--- config.mk ---
export PLATFORM = ihp-sg13g2
export DESIGN_NAME = decoder_fsm
export DESIGN_NICKNAME = d
export VERILOG_FILES = /design/src/rtl/decoder_fsm.sv
export SDC_FILE = /design/constraint.sdc
export NUM_CORES = 1
export LEC_CHECK = 0
export BUFFER_PORTS_ARGS = -buffer_cell sg13g2_buf_2
export CORE_MARGIN = 24
export CORE_UTILIZATION = 53
export CTS_BUF_LIST = sg13g2_buf_16
export DETAILED_ROUTE_END_ITERATION = 10
export PLACE_DENSITY = 0.81
export SLEW_MARGIN = 20
export SYNTH_ARGS = -nofsm -noshare
export SYNTH_HDL_FRONTEND = slang
export SYNTH_SLANG_ARGS = --single-unit
--- constraint.sdc ---
create_clock -name clk -period 1.2 [get_ports clk]
set_clock_uncertainty 0.05 [all_clocks]
set_input_delay 0.12 -clock clk [delete_from_list [all_inputs] [get_ports clk]]
set_output_delay 0.12 -clock clk [all_outputs]
set_load 0.005 [all_outputs]
--- src/rtl/decoder_fsm.sv ---
// Instruction decoder FSM (IDLE/DECODE/WRITE/HALT) driving register-file, ALU
// and I/O controls from registered outputs, so every control is glitch-free.
module decoder_fsm #(
  parameter  int REG_AW = 2,
  localparam int IR_W   = 4 + 3 * REG_AW,
  localparam int IMM_W  = 2 * REG_AW
) (
  input  logic              clk,
  input  logic              rst_n,
  input  logic [IR_W-1:0]   ir,
  input  logic              ir_valid,
  output logic              ir_ready,
  input  logic              z_flag,
  input  logic              run,
  output logic              we,
  output logic [REG_AW-1:0] wa,
  output logic              rae,
  output logic [REG_AW-1:0] raa,
  output logic              rbe,
  output logic [REG_AW-1:0] rba,
  output logic              j_en,
  output logic              oe,
  output logic [1:0]        ie,
  output logic              ibuf_en,
  output logic [IMM_W-1:0]  imm,
  output logic              ze,
  output logic [3:0]        alu_op,
  output logic              halted
);

  typedef enum logic [1:0] {
    S_IDLE   = 2'd0,
    S_DECODE = 2'd1,
    S_WRITE  = 2'd2,
    S_HALT   = 2'd3
  } state_t;

  // ir_ready must stay the MSB and halted the LSB: the constant vectors below rely on it.
  typedef struct packed {
    logic              ir_ready;
    logic              we;
    logic [REG_AW-1:0] wa;
    logic              rae;
    logic [REG_AW-1:0] raa;
    logic              rbe;
    logic [REG_AW-1:0] rba;
    logic              j_en;
    logic              oe;
    logic [1:0]        ie;
    logic              ibuf_en;
    logic [IMM_W-1:0]  imm;
    logic              ze;
    logic [3:0]        alu_op;
    logic              halted;
  } ctrl_t;

  localparam int    CTRL_W    = $bits(ctrl_t);
  localparam ctrl_t CTRL_IDLE = ctrl_t'({1'b1, {(CTRL_W-1){1'b0}}});
  localparam ctrl_t CTRL_HALT = ctrl_t'({{(CTRL_W-1){1'b0}}, 1'b1});

  state_t state_q, state_d;
  ctrl_t  ctrl_q, ctrl_d;
  logic   wr_q, wr_d;

  ctrl_t  dec_ctrl;
  logic   dec_wr;

  logic [3:0]        f_op;
  logic [REG_AW-1:0] f_fd;
  logic [REG_AW-1:0] f_fr;
  logic [REG_AW-1:0] f_fq;
  logic [IMM_W-1:0]  f_imm;

  assign f_op  = ir[IR_W-1 -: 4];
  assign f_fd  = ir[3*REG_AW-1 -: REG_AW];
  assign f_fr  = ir[2*REG_AW-1 -: REG_AW];
  assign f_fq  = ir[REG_AW-1:0];
  assign f_imm = ir[IMM_W-1:0];

  // Decode of the instruction currently on ir; only sampled on the acceptance edge.
  always_comb begin
    dec_ctrl        = '0;
    dec_ctrl.alu_op = 4'b1111;
    dec_ctrl.imm    = f_imm;
    dec_wr          = 1'b1;
    case (f_op)
      4'b0001: begin
        dec_ctrl.wa     = f_fr;
        dec_ctrl.raa    = f_fq;
        dec_ctrl.rae    = 1'b1;
        dec_ctrl.alu_op = 4'b1000;
      end
      4'b0010: begin
        dec_ctrl.wa = f_fq;
        dec_ctrl.ie = 2'b01;
      end
      4'b0011: begin
        dec_ctrl.raa    = f_fq;
        dec_ctrl.rae    = 1'b1;
        dec_ctrl.oe     = 1'b1;
        dec_ctrl.alu_op = 4'b1000;
        dec_wr          = 1'b0;
      end
      4'b0100: begin
        dec_ctrl.wa     = f_fr;
        dec_ctrl.raa    = f_fq;
        dec_ctrl.rae    = 1'b1;
        dec_ctrl.ze     = 1'b1;
        dec_ctrl.alu_op = 4'b0000;
      end
      4'b0101: begin
        dec_ctrl.j_en = 1'b1;
        dec_wr        = 1'b0;
      end
      4'b0110: begin
        dec_ctrl.j_en = ~z_flag;
        dec_wr        = 1'b0;
      end
      4'b0111: begin
        dec_ctrl.j_en = z_flag;
        dec_wr        = 1'b0;
      end
      4'b1000: begin
        dec_ctrl.raa    = f_fr;
        dec_ctrl.rba    = f_fq;
        dec_ctrl.rae    = 1'b1;
        dec_ctrl.rbe    = 1'b1;
        dec_ctrl.ze     = 1'b1;
        dec_ctrl.alu_op = 4'b0001;
        dec_wr          = 1'b0;
      end
      4'b1001, 4'b1010: begin
        dec_ctrl.wa      = f_fd;
        dec_ctrl.raa     = f_fd;
        dec_ctrl.rae     = 1'b1;
        dec_ctrl.ibuf_en = 1'b1;
        dec_ctrl.ze      = 1'b1;
        dec_ctrl.alu_op  = f_op[0] ? 4'b0010 : 4'b0011;
      end
      4'b1011, 4'b1100, 4'b1101, 4'b1110: begin
        dec_ctrl.wa     = f_fd;
        dec_ctrl.raa    = f_fr;
        dec_ctrl.rba    = f_fq;
        dec_ctrl.rae    = 1'b1;
        dec_ctrl.rbe    = 1'b1;
        dec_ctrl.ze     = 1'b1;
        dec_ctrl.alu_op = f_op - 4'd7;
      end
      4'b1111: begin
        dec_ctrl.wa = f_fd;
        dec_ctrl.ie = 2'b10;
      end
      default: begin
        dec_wr = 1'b0;
      end
    endcase
  end

  // DECODE and WRITE simply hold the controls captured at acceptance.
  always_comb begin
    state_d = state_q;
    ctrl_d  = ctrl_q;
    wr_d    = wr_q;
    case (state_q)
      S_IDLE: begin
        if (ir_valid) begin
          if (f_op == 4'b0000) begin
            state_d = S_HALT;
            ctrl_d  = CTRL_HALT;
            wr_d    = 1'b0;
          end else begin
            state_d = S_DECODE;
            ctrl_d  = dec_ctrl;
            wr_d    = dec_wr;
          end
        end
      end
      S_DECODE: begin
        if (wr_q) begin
          state_d   = S_WRITE;
          ctrl_d.we = 1'b1;
        end else begin
          state_d = S_IDLE;
          ctrl_d  = CTRL_IDLE;
        end
      end
      S_WRITE: begin
        state_d = S_IDLE;
        ctrl_d  = CTRL_IDLE;
      end
      S_HALT: begin
        if (run) begin
          state_d = S_IDLE;
          ctrl_d  = CTRL_IDLE;
        end
      end
      default: begin
        state_d = S_IDLE;
        ctrl_d  = CTRL_IDLE;
      end
    endcase
  end

  always_ff @(posedge clk or negedge rst_n) begin
    if (!rst_n) begin
      state_q <= S_IDLE;
      ctrl_q  <= CTRL_IDLE;
      wr_q    <= 1'b0;
    end else begin
      state_q <= state_d;
      ctrl_q  <= ctrl_d;
      wr_q    <= wr_d;
    end
  end

  assign ir_ready = ctrl_q.ir_ready;
  assign we       = ctrl_q.we;
  assign wa       = ctrl_q.wa;
  assign rae      = ctrl_q.rae;
  assign raa      = ctrl_q.raa;
  assign rbe      = ctrl_q.rbe;
  assign rba      = ctrl_q.rba;
  assign j_en     = ctrl_q.j_en;
  assign oe       = ctrl_q.oe;
  assign ie       = ctrl_q.ie;
  assign ibuf_en  = ctrl_q.ibuf_en;
  assign imm      = ctrl_q.imm;
  assign ze       = ctrl_q.ze;
  assign alu_op   = ctrl_q.alu_op;
  assign halted   = ctrl_q.halted;

endmodule

==> results.md, run 1 <==
Outcome:
- The run finished with clean final reports.

Setup path:
- The start-to-end type of the worst setup path is register to register.
- STA classifies the critical path endpoint as a register.
- The maximum single-stage delay on the critical path is 0.21 ns.
- The worst setup path is launched from a register.
- STA puts the critical path data required time at 1.17 ns.
- Walking the worst path, the cells encountered are nor2_2 > nand2_1 > buf_1 > nor4_1 > a21o_1.
- The cell with the largest stage delay on the worst path is dfrbpq_1.
- Grouping stages by cell kind, the critical path spends the most delay in simple AND/OR/NAND/NOR gates.
- The data arrival time at the worst-slack endpoint is 1.06 ns.
- The maximum fanout along the worst path is 8.
- The number of buffers and inverters on the critical path is 1.

Clock network:
- The post-cts sizing count is 0.
- Clock-pin slew was measured on the worst setup and hold paths at 0.02 ns.
- The clock passes through at most 2 buffers.
- The clock net sink count is 28.
- The later pin in the worst-skew pair is clocked with a latency of 0.13 ns.
- Post-CTS timing repair inserted 0 buffers for setup.
- TritonCTS built the clock tree.
- Clock tree synthesis selected as its root buffer the cell buf_16.
- The number of hold buffers added after CTS was 0.
- Clock tree synthesis inserted a total of 5 buffers.
- The H-tree was split into 2 levels.

Timing:
- After layout, the worst path uses 91.0% of the clock period.
- The final count of hold timing violations is 0.
- Setup repair after global routing left no endpoint under its margin.
- The count of final max-slew check failures is 0.
- The max-fanout violation count is 0.
- At the pin with the least slew margin, the transition time is 0.239 ns.
- The highest clock rate is 915 MHz.
- The clock period could shrink to 1.09 ns.
- Headroom to the max-slew limit came out at 90.5%.
- Setup violations remaining at the end of the flow were counted as 0.
- Summed over all failing endpoints, the final setup total negative slack is 0 ns.

Pwr:
- Sequential cells burn 53.8% of the power.
- The switching power summed over all nets is 0.651 mW.
- Summed over all cells, the static leakage comes to 101 nW.
- The switching part of the total power is 21.0%.
- Of the total power, combinational logic draws 18.6%.
- The cell internal power dissipation is 2.44 mW.
- VDD sags by at most 12.0 mV.
- Power spread over the standard cell area amounts to 981 mW/mm^2.
- The clock network fraction of design power is 27.6%.

Yosys:
- The synthesized design spends more area on one cell type than any other, namely dfrbpq_1.
- The total of warnings raised by yosys is 1.
- The cell area after synthesis is 0.00256 sq mm.
- Among all flip-flop cells after synthesis, the most frequent one is dfrbpq_1.
- In the synthesized netlist, the cells that appear most often are dfrbpq_1, nand2_1, o21ai_1, inv_1, a22oi_1.
- The share of the yosys chip area belonging to registers is 53.7%.
- By area the synthesized netlist is led by dfrbpq_1, o21ai_1, nand2_1, a22oi_1, inv_1.
- The gate count of the mapped netlist is 158.
- The number of synthesized register bits is 28.
- The share of synthesized area in the top cell type comes to 53.7%.
- Synthesis instantiated 25 different standard cells from the library.
- The synthesized area per cell is 16.2 sq um.
- The number of nets in the synthesized netlist is 173.
- Among all cell types in the netlist, the one instantiated most often is dfrbpq_1.

Placement:
- During placement, the flow inserted port buffers numbering 39.
- Once placement finished, the instance area stood at 0.00293 sq mm.
- The number of placed instances with taps included is 203.
- The final estimated routing congestion in global placement is 0.553.
- The half-perimeter wire length of the detailed placement result is 4.50 mm.

Floorplan:
- The die outline height is 117 um.
- The initial cell density of the core is 57.6%.
- 40 I/O pins were placed.
- The die is 117 um wide.
- The number of tapcells is 0.
- The die footprint is 0.0138 sq mm.
- The number of rows created at floorplan is 17.
- The core footprint is 0.00444 sq mm.

Run:
- The max-cap check violation count is 0.

Global routing:
- The number of antenna violations at the first check in global routing is 0.
- For this run the aggregate overflow at the end of global routing stands at 0.
- The number of global-route vias before repair is 1,351.
- The global routing usage summed across all routing layers is 5.71%.
- The global-route wire length before repair is 8.81 mm.
- Entering global routing, the biggest net connects 9 pins.

Routing:
- In the detailed route, the total length drawn on Metal3 is 2.57 mm.
- The via count normalized by instance count is 6.42.
- The first-pass detailed-route iteration total is 4.
- The first routing iteration left 100 violations.
- Dividing the detail-routed wire length by the instance count gives 26.7 um.
- In the detailed route, the total length drawn on Metal4 is 173 um.
- In the routed design, unresolved DRC markers number 0.
- For this block, wires on Metal2 add up to 2.80 mm.
- The count of vias placed by the detailed router is 1,336.
- The final routed wirelength across all metal layers is 5.55 mm.
- The count of nets left with antenna violations once routing finished came out at 0.

Layout:
- The filler cells instantiated in the layout total 212.
- The area of the multi-input gates is 0.00103 sq mm.
- In the final layout, flip-flops and latches occupy 0.00137 sq mm.
- The final non-filler cell total is 208.
- From synthesis to final layout, the design area changed by 23.3%.
- The finished cells cover 0.00315 sq mm.
- The count of inserted antenna diode cells is 0.
- In the final layout, the share of cells above drive strength 1 is 23.6%.
- The number of nets at the end of the flow is 225.

Worst hold path:
- The class of the worst hold path is input pin to register.
power groups by stage:
stage | clock network (mW) | registers [mW] | logic, mW
after floorplan | 0 | 1.67 | 0.309
after global placement | 0 | 1.67 | 0.558
after detailed placement | 0 | 1.68 | 0.581
after CTS | 0.862 | 1.67 | 0.587
after global routing | 0.897 | 1.68 | 0.651
final | 0.854 | 1.66 | 0.575
tightest hold or removal path, delay by kind of cell:
| kind | cells | cell delay (ns) |
|---|---|---|
| AO/OA/AOI/OAI | 1 | 0.07 |
| buffers and inverters | 2 | 0.11 |
stage by stage:
| step | hold WS [ns] | util (%) | setup slack [ns] | power, mW |
|---|---|---|---|---|
| 3_3_place_gp | 0.224 | 65.9 | 0.162 | 2.22 |
| 4_1_cts | 0.142 | 71.0 | 0.117 | 3.11 |
| 3_5_place_dp | 0.226 | 65.9 | 0.130 | 2.26 |
| 2_1_floorplan | 0.167 | - | 0.334 | 1.98 |
| 5_1_grt | 0.162 | 71.0 | 0.00297 | 3.23 |
| 6_report | 0.152 | 71.0 | 0.107 | 3.09 |
area by class of cell:
type                       instances  share of cell area, %
clock buffer                       5                   7.19
inverter                          14                   2.42
multi-input combinational        109                   32.6
sequential                        28                   43.5
timing repair buffer              52                   14.3
kinds of logic (layout without fill, tap and decap cells):
family                 count (synthesis)  count (layout)  synth area share [%]
buffers and inverters                 21              71                  6.10
XOR/XNOR                               2               2                  1.14
flip-flops                            28              28                  53.7
AND/OR/NAND/NOR                       64              64                  21.8
AO/OA/AOI/OAI                         43              43                  17.3
cell usage in the layout (no fill, tap or decap):
| cell type | instances |
|---|---|
| and3_1 | 1 |
| and4_1 | 1 |
| buf_16 | 5 |
| o21ai_1 | 17 |
| nor2_2 | 1 |
| nand2_1 | 21 |
| buf_2 | 40 |
| buf_1 | 12 |
| a21o_1 | 5 |
| or3_1 | 1 |
| or2_1 | 1 |
| nor2b_1 | 5 |
| a21oi_1 | 6 |
| nor3_1 | 3 |
| a221oi_1 | 2 |
| nand3_1 | 8 |
| dfrbpq_1 | 28 |
| inv_1 | 14 |
| and2_1 | 4 |
| nor4_1 | 1 |
| xnor2_1 | 2 |
| a22oi_1 | 13 |
| nand2b_1 | 5 |
| nor2b_2 | 1 |
| nor2_1 | 9 |
| nand2b_2 | 2 |
final timing paths:
path / to / from / slack [ns] / cells after the start
max: oe / state_q[0] / 0.11 / 5
min: imm[3] / ir[3] / 0.15 / 3
max reg2reg: oe / state_q[0] / 0.11 / 5
min reg2reg: raa[0] / raa[0] / 0.23 / 2
max in group asynchronous: oe / rst_n / 0.61 / 2
min in group asynchronous: alu_op[1] / rst_n / 0.18 / 1
layer usage:
metal   global-route usage [%]  vias up  share of wire [%]
Metal4                       0        4                3.1
Metal3                    8.88       38                 46
Metal5                       0        -               0.16
Metal2                    14.6      632                 50
Metal1                       -      662                  -
sequential cells by signal, summed over array words and instances (netlist names), 2 cells and up:
signal / count
rba: 2
wa: 2
alu_op: 4
state_q: 2
ie: 2
imm: 4
raa: 2
No activity file was read; power rests on OpenSTA's default activity.
==> inputs of run 2 (changes only) <==
--- a/config.mk
+++ b/config.mk
@@ -5,7 +5,7 @@
 export SDC_FILE = /design/constraint.sdc
 export NUM_CORES = 1
 export LEC_CHECK = 0
-export BUFFER_PORTS_ARGS = -buffer_cell sg13g2_buf_2
+export BUFFER_PORTS_ARGS = -buffer_cell sg13g2_buf_4
 export CORE_MARGIN = 24
 export CORE_UTILIZATION = 53
 export CTS_BUF_LIST = sg13g2_buf_16
==> results.md, run 2 (same netlist as run 1, synthesis figures left out) <==
Pwr:
- The power density of the placed cells is 946 mW/mm^2.
- Overall power consumption after layout is estimated at 3.20 mW.
- For this design the static power due to leakage is 92.7 nW.
- The worst-case vdd ir drop is 13.6 mV.

Routing:
- For this block, the via count after detailed routing is 1,321.
- Dividing the detail-routed wire length by the instance count gives 27.4 um.
- The total DRC errors in the routed layout is 0.
- The pre-antenna-repair detailed-routing pass consisted of 4 iterations.
- After detailed routing, the total wire length is 5.74 mm.
- After detailed routing, the number of vias per cell comes to 6.29.
- The antenna violation net count after detailed routing is 0.
- The DRC marker count from the first detailed-route iteration is 130.

Timing:
- The summed negative setup slack over all endpoints is 0 ns.
- At the pin with the least slew margin, the transition time is 0.226 ns.
- The final worst-path cycle share is 88.6%.
- Headroom to the max-slew limit came out at 91.0%.
- The max-fanout violation count is 0.
- Setup violations remaining at the end of the flow were counted as 0.
- Hold is met by 0.130 ns.
- Setup repair after global routing left no endpoint under its margin.
- The worst path needs 1.06 ns of the cycle, external delays included.
- In the post-route analysis, the smallest setup slack over all paths is 0.137 ns.
- The count of final max-slew check failures is 0.
- The final count of hold timing violations was 0.
- Derived from the worst setup path, the maximum achievable clock frequency is 941 MHz.

Setup path:
- The endpoint class of the critical path is a register.
- In this run the worst path has a maximum fanout of 8.
- The start-to-end type of the worst setup path is register to register.
- The data arrival time at the worst-slack endpoint is 1.01 ns.
- The startpoint class of the critical path is a register.
- The worst register-to-register path has a depth of 6.
- The required arrival time at the worst endpoint is 1.15 ns.

Layout:
- 0 antenna diodes ended up in the layout.
- The final non-filler cell total is 210.
- For this run, the share of the core covered by cells in the final layout is 76.1%.
- From synthesis to final layout, the design area changed by 32.2%.
- In the layout the commonest cells are buf_4, dfrbpq_1, nand2_1, o21ai_1.
- The most common cell after layout, fill and taps aside is buf_4.
- The final layout contains 227 nets.
- The fraction of final layout cells sized beyond drive strength 1 is 23.3%.
- Summing all non-filler instances in the final layout gives an area of 0.00338 sq mm.

Placement:
- Once placement completed, the tool counted placed cells totaling 205.
- Before CTS, the worst setup slack after placement is 0.166 ns.
- The final estimated routing congestion in global placement is 0.538.
- The instance area after placement is 0.00315 sq mm.
- The count of buffers added on input and output ports is 39.
- The half-perimeter wire length of the detailed placement result is 4.57 mm.

Floorplan:
- The initial utilization of the core area, before any placement, comes to 57.6%.
- The floorplan step defined a core boundary enclosing 0.00444 sq mm.
- In this run the vertical extent of the chip is 117 um.
- Measured along the x axis, the die boundary spans 117 um.
- The die footprint is 0.0138 sq mm.
- The initialized floorplan defines 17 standard-cell rows.
- The number of tapcells is 0.
- 40 I/O pins were placed.

Clock network:
- For this design, the sink count on the clock tree is 28.
- The post-CTS repair timing setup buffer count is 0.
- The CTS tree is built.
- Buffers inserted to repair hold after CTS numbered 0.
- The TritonCTS buffer count is 5.
- The maximum root-to-sink buffer count is 2.
- The number of levels in the clock H-tree is 2.
- The insertion delay of the later-clocked pin in the worst-skew pair is 0.13 ns.
- The buffer cell driving the clock tree root is buf_16.
- The post-CTS clock slew at the launch and capture registers of the worst setup and hold paths is 0.02 ns.
- Gates resized during post-CTS repair numbered 0.

Global routing:
- The first global-routing pass estimated 9.10 mm of wire.
- For this run the aggregate overflow at the end of global routing stands at 0.
- The largest net degree at the start of global routing is 9.
- The number of global-route vias before repair is 1,342.
- The number of antenna violations at the first check in global routing is 0.
- The global routing usage summed across all routing layers is 5.96%.

Run:
- Across the run, the number of max-cap violations was 0.

Worst hold path:
- The cell depth of the worst hold path is 3.
- The worst hold path belongs to the class input pin to register.

Outcome:
- The flow ran to the end, and the final reports show no timing, DRC or antenna violations.
run 2: cell types whose count changed in the layout (fill, tap and decap cells not counted):
| cell | previous run | this run |
|---|---|---|
| buf_1 | 12 | 14 |
| buf_2 | 40 | 1 |
| buf_4 | 0 | 39 |
run 2: power breakdown:
group | total (mW) | switching (mW) | internal [mW]
Clock | 0.860 | 0.254 | 0.607
Combinational | 0.667 | 0.326 | 0.341
Sequential | 1.67 | 0.0827 | 1.59
Total | 3.20 | 0.662 | 2.54
run 2: final cells by class:
type | count | area [sq um]
Sequential cell | 28 | 1370
Clock buffer | 5 | 227
Multi-Input combinational cell | 109 | 1030
Timing Repair Buffer | 54 | 677
Fill cell | 202 | 1060
Inverter | 14 | 76.2
run 2: path summary, 6_finish.rpt:
kind	startpoint	slack (ns)	endpoint
worst min register to register	wr_q	0.23	wr_q
max in group asynchronous	rst_n	0.66	imm[1]
worst min-delay path	ir[3]	0.13	imm[3]
worst max-delay path	state_q[1]	0.14	raa[1]
min in group asynchronous	rst_n	0.15	imm[3]
worst max register to register	state_q[1]	0.14	raa[1]
run 2: worst max-delay path, cell delays in order, from the launching register on:
cell,delay [ns]
dfrbpq_1,0.21
nor2b_1,0.16
o21ai_1,0.11
nand2b_2,0.07
buf_1,0.17
nand2_1,0.10
o21ai_1,0.06
run 2: layer usage:
metal   global-route usage (%)  routed length [um]  up-vias
Metal1                       -                   -      669
Metal2                    15.4                2920      601
Metal3                    9.11                2620       49
Metal4                  0.0673                 204        2
Metal5                       0                   1        -
==> inputs of run 3 (changes only) <==
--- a/config.mk
+++ b/config.mk
@@ -5,6 +5,7 @@
 export SDC_FILE = /design/constraint.sdc
 export NUM_CORES = 1
 export LEC_CHECK = 0
+export ABC_AREA = 1
 export BUFFER_PORTS_ARGS = -buffer_cell sg13g2_buf_4
 export CORE_MARGIN = 24
 export CORE_UTILIZATION = 53
@@ -15,3 +16,4 @@
 export SYNTH_ARGS = -nofsm -noshare
 export SYNTH_HDL_FRONTEND = slang
 export SYNTH_SLANG_ARGS = --single-unit
+export TNS_END_PERCENT = 5
==> results.md, run 3 <==
Routing:
- The via count normalized by instance count is 5.66.
- The routed design uses 118 um of Metal4 wire.
- After detailed routing, the average wire length per cell comes to 24.6 um.
- Summed over all layers, the routed wires come to 5.36 mm.
- The antenna violation net count after detailed routing is 0.
- The DRC marker count from the first detailed-route iteration is 98.
- The total DRC errors in the routed layout is 0.
- The first-pass detailed-route iteration total is 4.
- After detailed routing, the wire length on Metal2 is 2.95 mm.
- The total Metal3 wirelength after detailed routing is 2.29 mm.
- Detailed routing inserted a total of 1,234 vias.

Yosys:
- In this run, synthesis produced a sequential element count of 28.
- The largest area contributor in the synthesized netlist is dfrbpq_1.
- In the synthesized netlist the dominant register cell turns out to be dfrbpq_1.
- The cell area after synthesis is 0.00254 sq mm.
- The top cell type by area accounts for 54.0% of the synthesized area.
- The gate count of the mapped netlist is 169.
- A synthesized cell averages 15.0 sq um.
- The share of the Yosys chip area taken by registers is 54.0%.
- In the post-synthesis netlist, the biggest area contributors are dfrbpq_1, nand2_1, o21ai_1, inv_1, nor2_1.
- By count the netlist is led by nand2_1, dfrbpq_1, inv_1, o21ai_1, nor2_1.
- Synthesis instantiated 21 different standard cells from the library.
- The number of nets handed over by synthesis was 184.
- For this run, the number of Yosys warnings is 1.
- By instance count, the leading cell after synthesis is nand2_1.

Pwr:
- The sequential group share of total power is 51.4%.
- The switching part of the total power is 22.2%.
- The analysis attributes to net switching a power of 0.763 mW.
- The worst-case vdd ir drop is 9.37 mV.
- The cell internal power dissipation is 2.68 mW.
- In this run, the clock network consumes 24.8% of the power.
- Summed over all cells, the static leakage comes to 92.0 nW.
- The overall power after layout is 3.45 mW.
- The power density of the placed cells is 1030 mW/mm^2.
- Combinational logic burns 23.8% of the power.

Clock network:
- The insertion delay of the later-clocked pin in the worst-skew pair is 0.13 ns.
- Clock tree synthesis inserted a total of 5 buffers.
- The number of hold buffers added after CTS was 0.
- The buffer cell driving the clock tree root is buf_16.
- The CTS tree is built.
- The clock net sink count is 28.
- The maximum root-to-sink buffer count is 2.
- The number of levels in the clock H-tree is 2.
- The post-CTS clock slew at the launch and capture registers of the worst setup and hold paths is 0.02 ns.

Setup path:
- The worst reg2reg path depth is 5.
- The number of buffers and inverters on the critical path is 1.
- The startpoint class of the critical path is a register.
- The endpoint class of the critical path is a register.
- The data arrival time at the worst-slack endpoint is 1.08 ns.
- The maximum fanout along the worst path is 7.
- For this run, the slowest stage of the critical path takes 0.19 ns.
- Broken down by cell family, the worst path's largest delay share belongs to simple AND/OR/NAND/NOR gates.
- Traced cell by cell, the critical path runs through nor2_2 > nand2_1 > buf_1 > nor4_1 > nand2b_1.
- The critical path crosses 5 cells after its start point.
- The required arrival time at the worst endpoint is 1.17 ns.
- The cell with the largest stage delay on the worst path is dfrbpq_1.
- The worst setup path is of the register to register kind.

Run:
- The max-cap check violation count is 0.

Floorplan:
- The number of rows created at floorplan is 17.
- The core footprint is 0.00444 sq mm.
- The count of pins on the block boundary is 40.
- The width of the die is 117 um.
- The floorplan step defined a die boundary enclosing 0.0137 sq mm.
- The number of tapcells is 0.
- Once the floorplan was initialized, standard cells occupied 57.2% of the core.
- Measured along the y axis, the die boundary spans 117 um.

Layout:
- The number of nets at the end of the flow is 235.
- Leaving out fill and tap cells, the most frequent cells in the layout are nand2_1, buf_4, dfrbpq_1, inv_1, o21ai_1.
- The most common cell after layout, fill and taps aside is nand2_1.
- The layout overhead on the synthesized area is 31.6%.
- The number of antenna diodes in the final layout is 0.
- In the final layout, the share of cells above drive strength 1 is 27.1%.

Timing:
- The count of final max-slew check failures is 0.
- The setup slack after layout is 0.0892 ns.
- The actual transition at the worst max-transition pin is 0.220 ns.
- For the finished layout, the period the worst path requires is 1.11 ns.
- Setup violations remaining at the end of the flow were counted as 0.
- For the final routed database, the setup TNS stands at 0 ns.
- The highest clock rate is 900 MHz.
- The relative slew slack is 91.2%.
- Dividing the final minimum period by the clock period gives 92.6%.
- The final count of hold timing violations was 0.
- Setup repair after global routing could not meet its margin everywhere.
- The max-fanout violation count is 0.

Placement:
- The final estimated routing congestion in global placement is 0.534.
- The post-place setup slack is 0.100 ns.
- The half-perimeter wire length of the detailed placement result is 4.37 mm.
- The count of buffers added on input and output ports is 39.

Global routing:
- The number of antenna violations at the first check in global routing is 0.
- The number of global-route vias before repair was 1,309.
- The first global-routing pass estimated 8.53 mm of wire.
- The largest net degree at the start of global routing is 9.
- Global routing consumed, over all layers together, 5.67% of the routing resources.
- The sum of overflow across all layers after global routing is 0.

Worst hold path:
- The cell depth of the worst hold path is 3.
- The class of the worst hold path is input pin to register.

Outcome:
- The run finished with clean final reports.
-- run 3: changes by cell type after synthesis, moves of 3 or more --
cell      previous run  this run
nor2_2               1         5
nand2_2              0         3
nand2b_1             5         2
nand2_1             21        41
a22oi_1             13         0
inv_1               14        26
buf_2                4         0
and2_1               4         0
nor2b_1              5         2
-- run 3: worst paths after layout --
check                            from    endpoint  slack (ns)
max                        state_q[0]   alu_op[2]        0.09
min                          ir_valid  state_q[1]        0.11
max reg2reg                state_q[0]   alu_op[2]        0.09
min reg2reg                        ze          ze        0.24
max in group asynchronous       rst_n      raa[1]        0.66
min in group asynchronous       rst_n         rbe        0.16
-- run 3: what timing repair did --
item | 4_1_cts | 5_1_grt
gates resized for setup | 0 | 1
endpoints found under the hold margin | 0 | 0
setup endpoints to repair | 0 | 6
setup buffers | 0 | 0
-- run 3: per-stage QoR --
stage / utilization [%] / std cells / instance area (sq um) / hold slack (ns)
6_report: 75.2 / 218 / 3340 / 0.114
3_3_place_gp: 70.1 / 213 / 3110 / 0.233
2_1_floorplan: - / 169 / 2540 / 0.167
5_1_grt: 75.2 / 218 / 3340 / 0.114
3_5_place_dp: 70.1 / 213 / 3110 / 0.238
4_1_cts: 75.2 / 218 / 3340 / 0.103
-- run 3: layout make-up --
type / instances / area, sq um
sequential: 28 / 1370
timing repair buffer: 47 / 628
inverter: 29 / 167
clock buffer: 5 / 227
multi-input combinational: 109 / 949
fill: 218 / 1100
-- run 3: kinds of logic (layout without fill, tap and decap cells) --
kind of cell,count (synthesis),in the layout,synth area share (%)
flops,28,28,54.0
simple gates,79,79,26.0
buf+inv,32,81,8.64
compound gates,29,29,10.8
xor+xnor,1,1,0.571
-- run 3: power by group through the flow --
stage | clock network, mW | logic, mW | registers [mW]
2_1_floorplan | 0 | 0.408 | 1.77
3_3_place_gp | 0 | 0.803 | 1.77
3_5_place_dp | 0 | 0.821 | 1.78
4_1_cts | 0.868 | 0.834 | 1.78
5_1_grt | 0.899 | 0.921 | 1.80
6_report | 0.856 | 0.819 | 1.77
-- run 3: worst reg2reg max path: stages (launching register included) --
cell and delay (ns):
dfrbpq_1 0.19, nor2_2 0.10, nand2_1 0.19, buf_1 0.18
nor4_1 0.18, nand2b_1 0.10
-- run 3: per-layer routing --
layer / vias to the layer above / GRT usage, % / part of all wire, %
Metal1: 654 / - / -
Metal2: 561 / 14.7 / 55
Metal3: 19 / 8.70 / 43
Metal4: 0 / 0 / 2.2
Metal5: - / 0 / 0
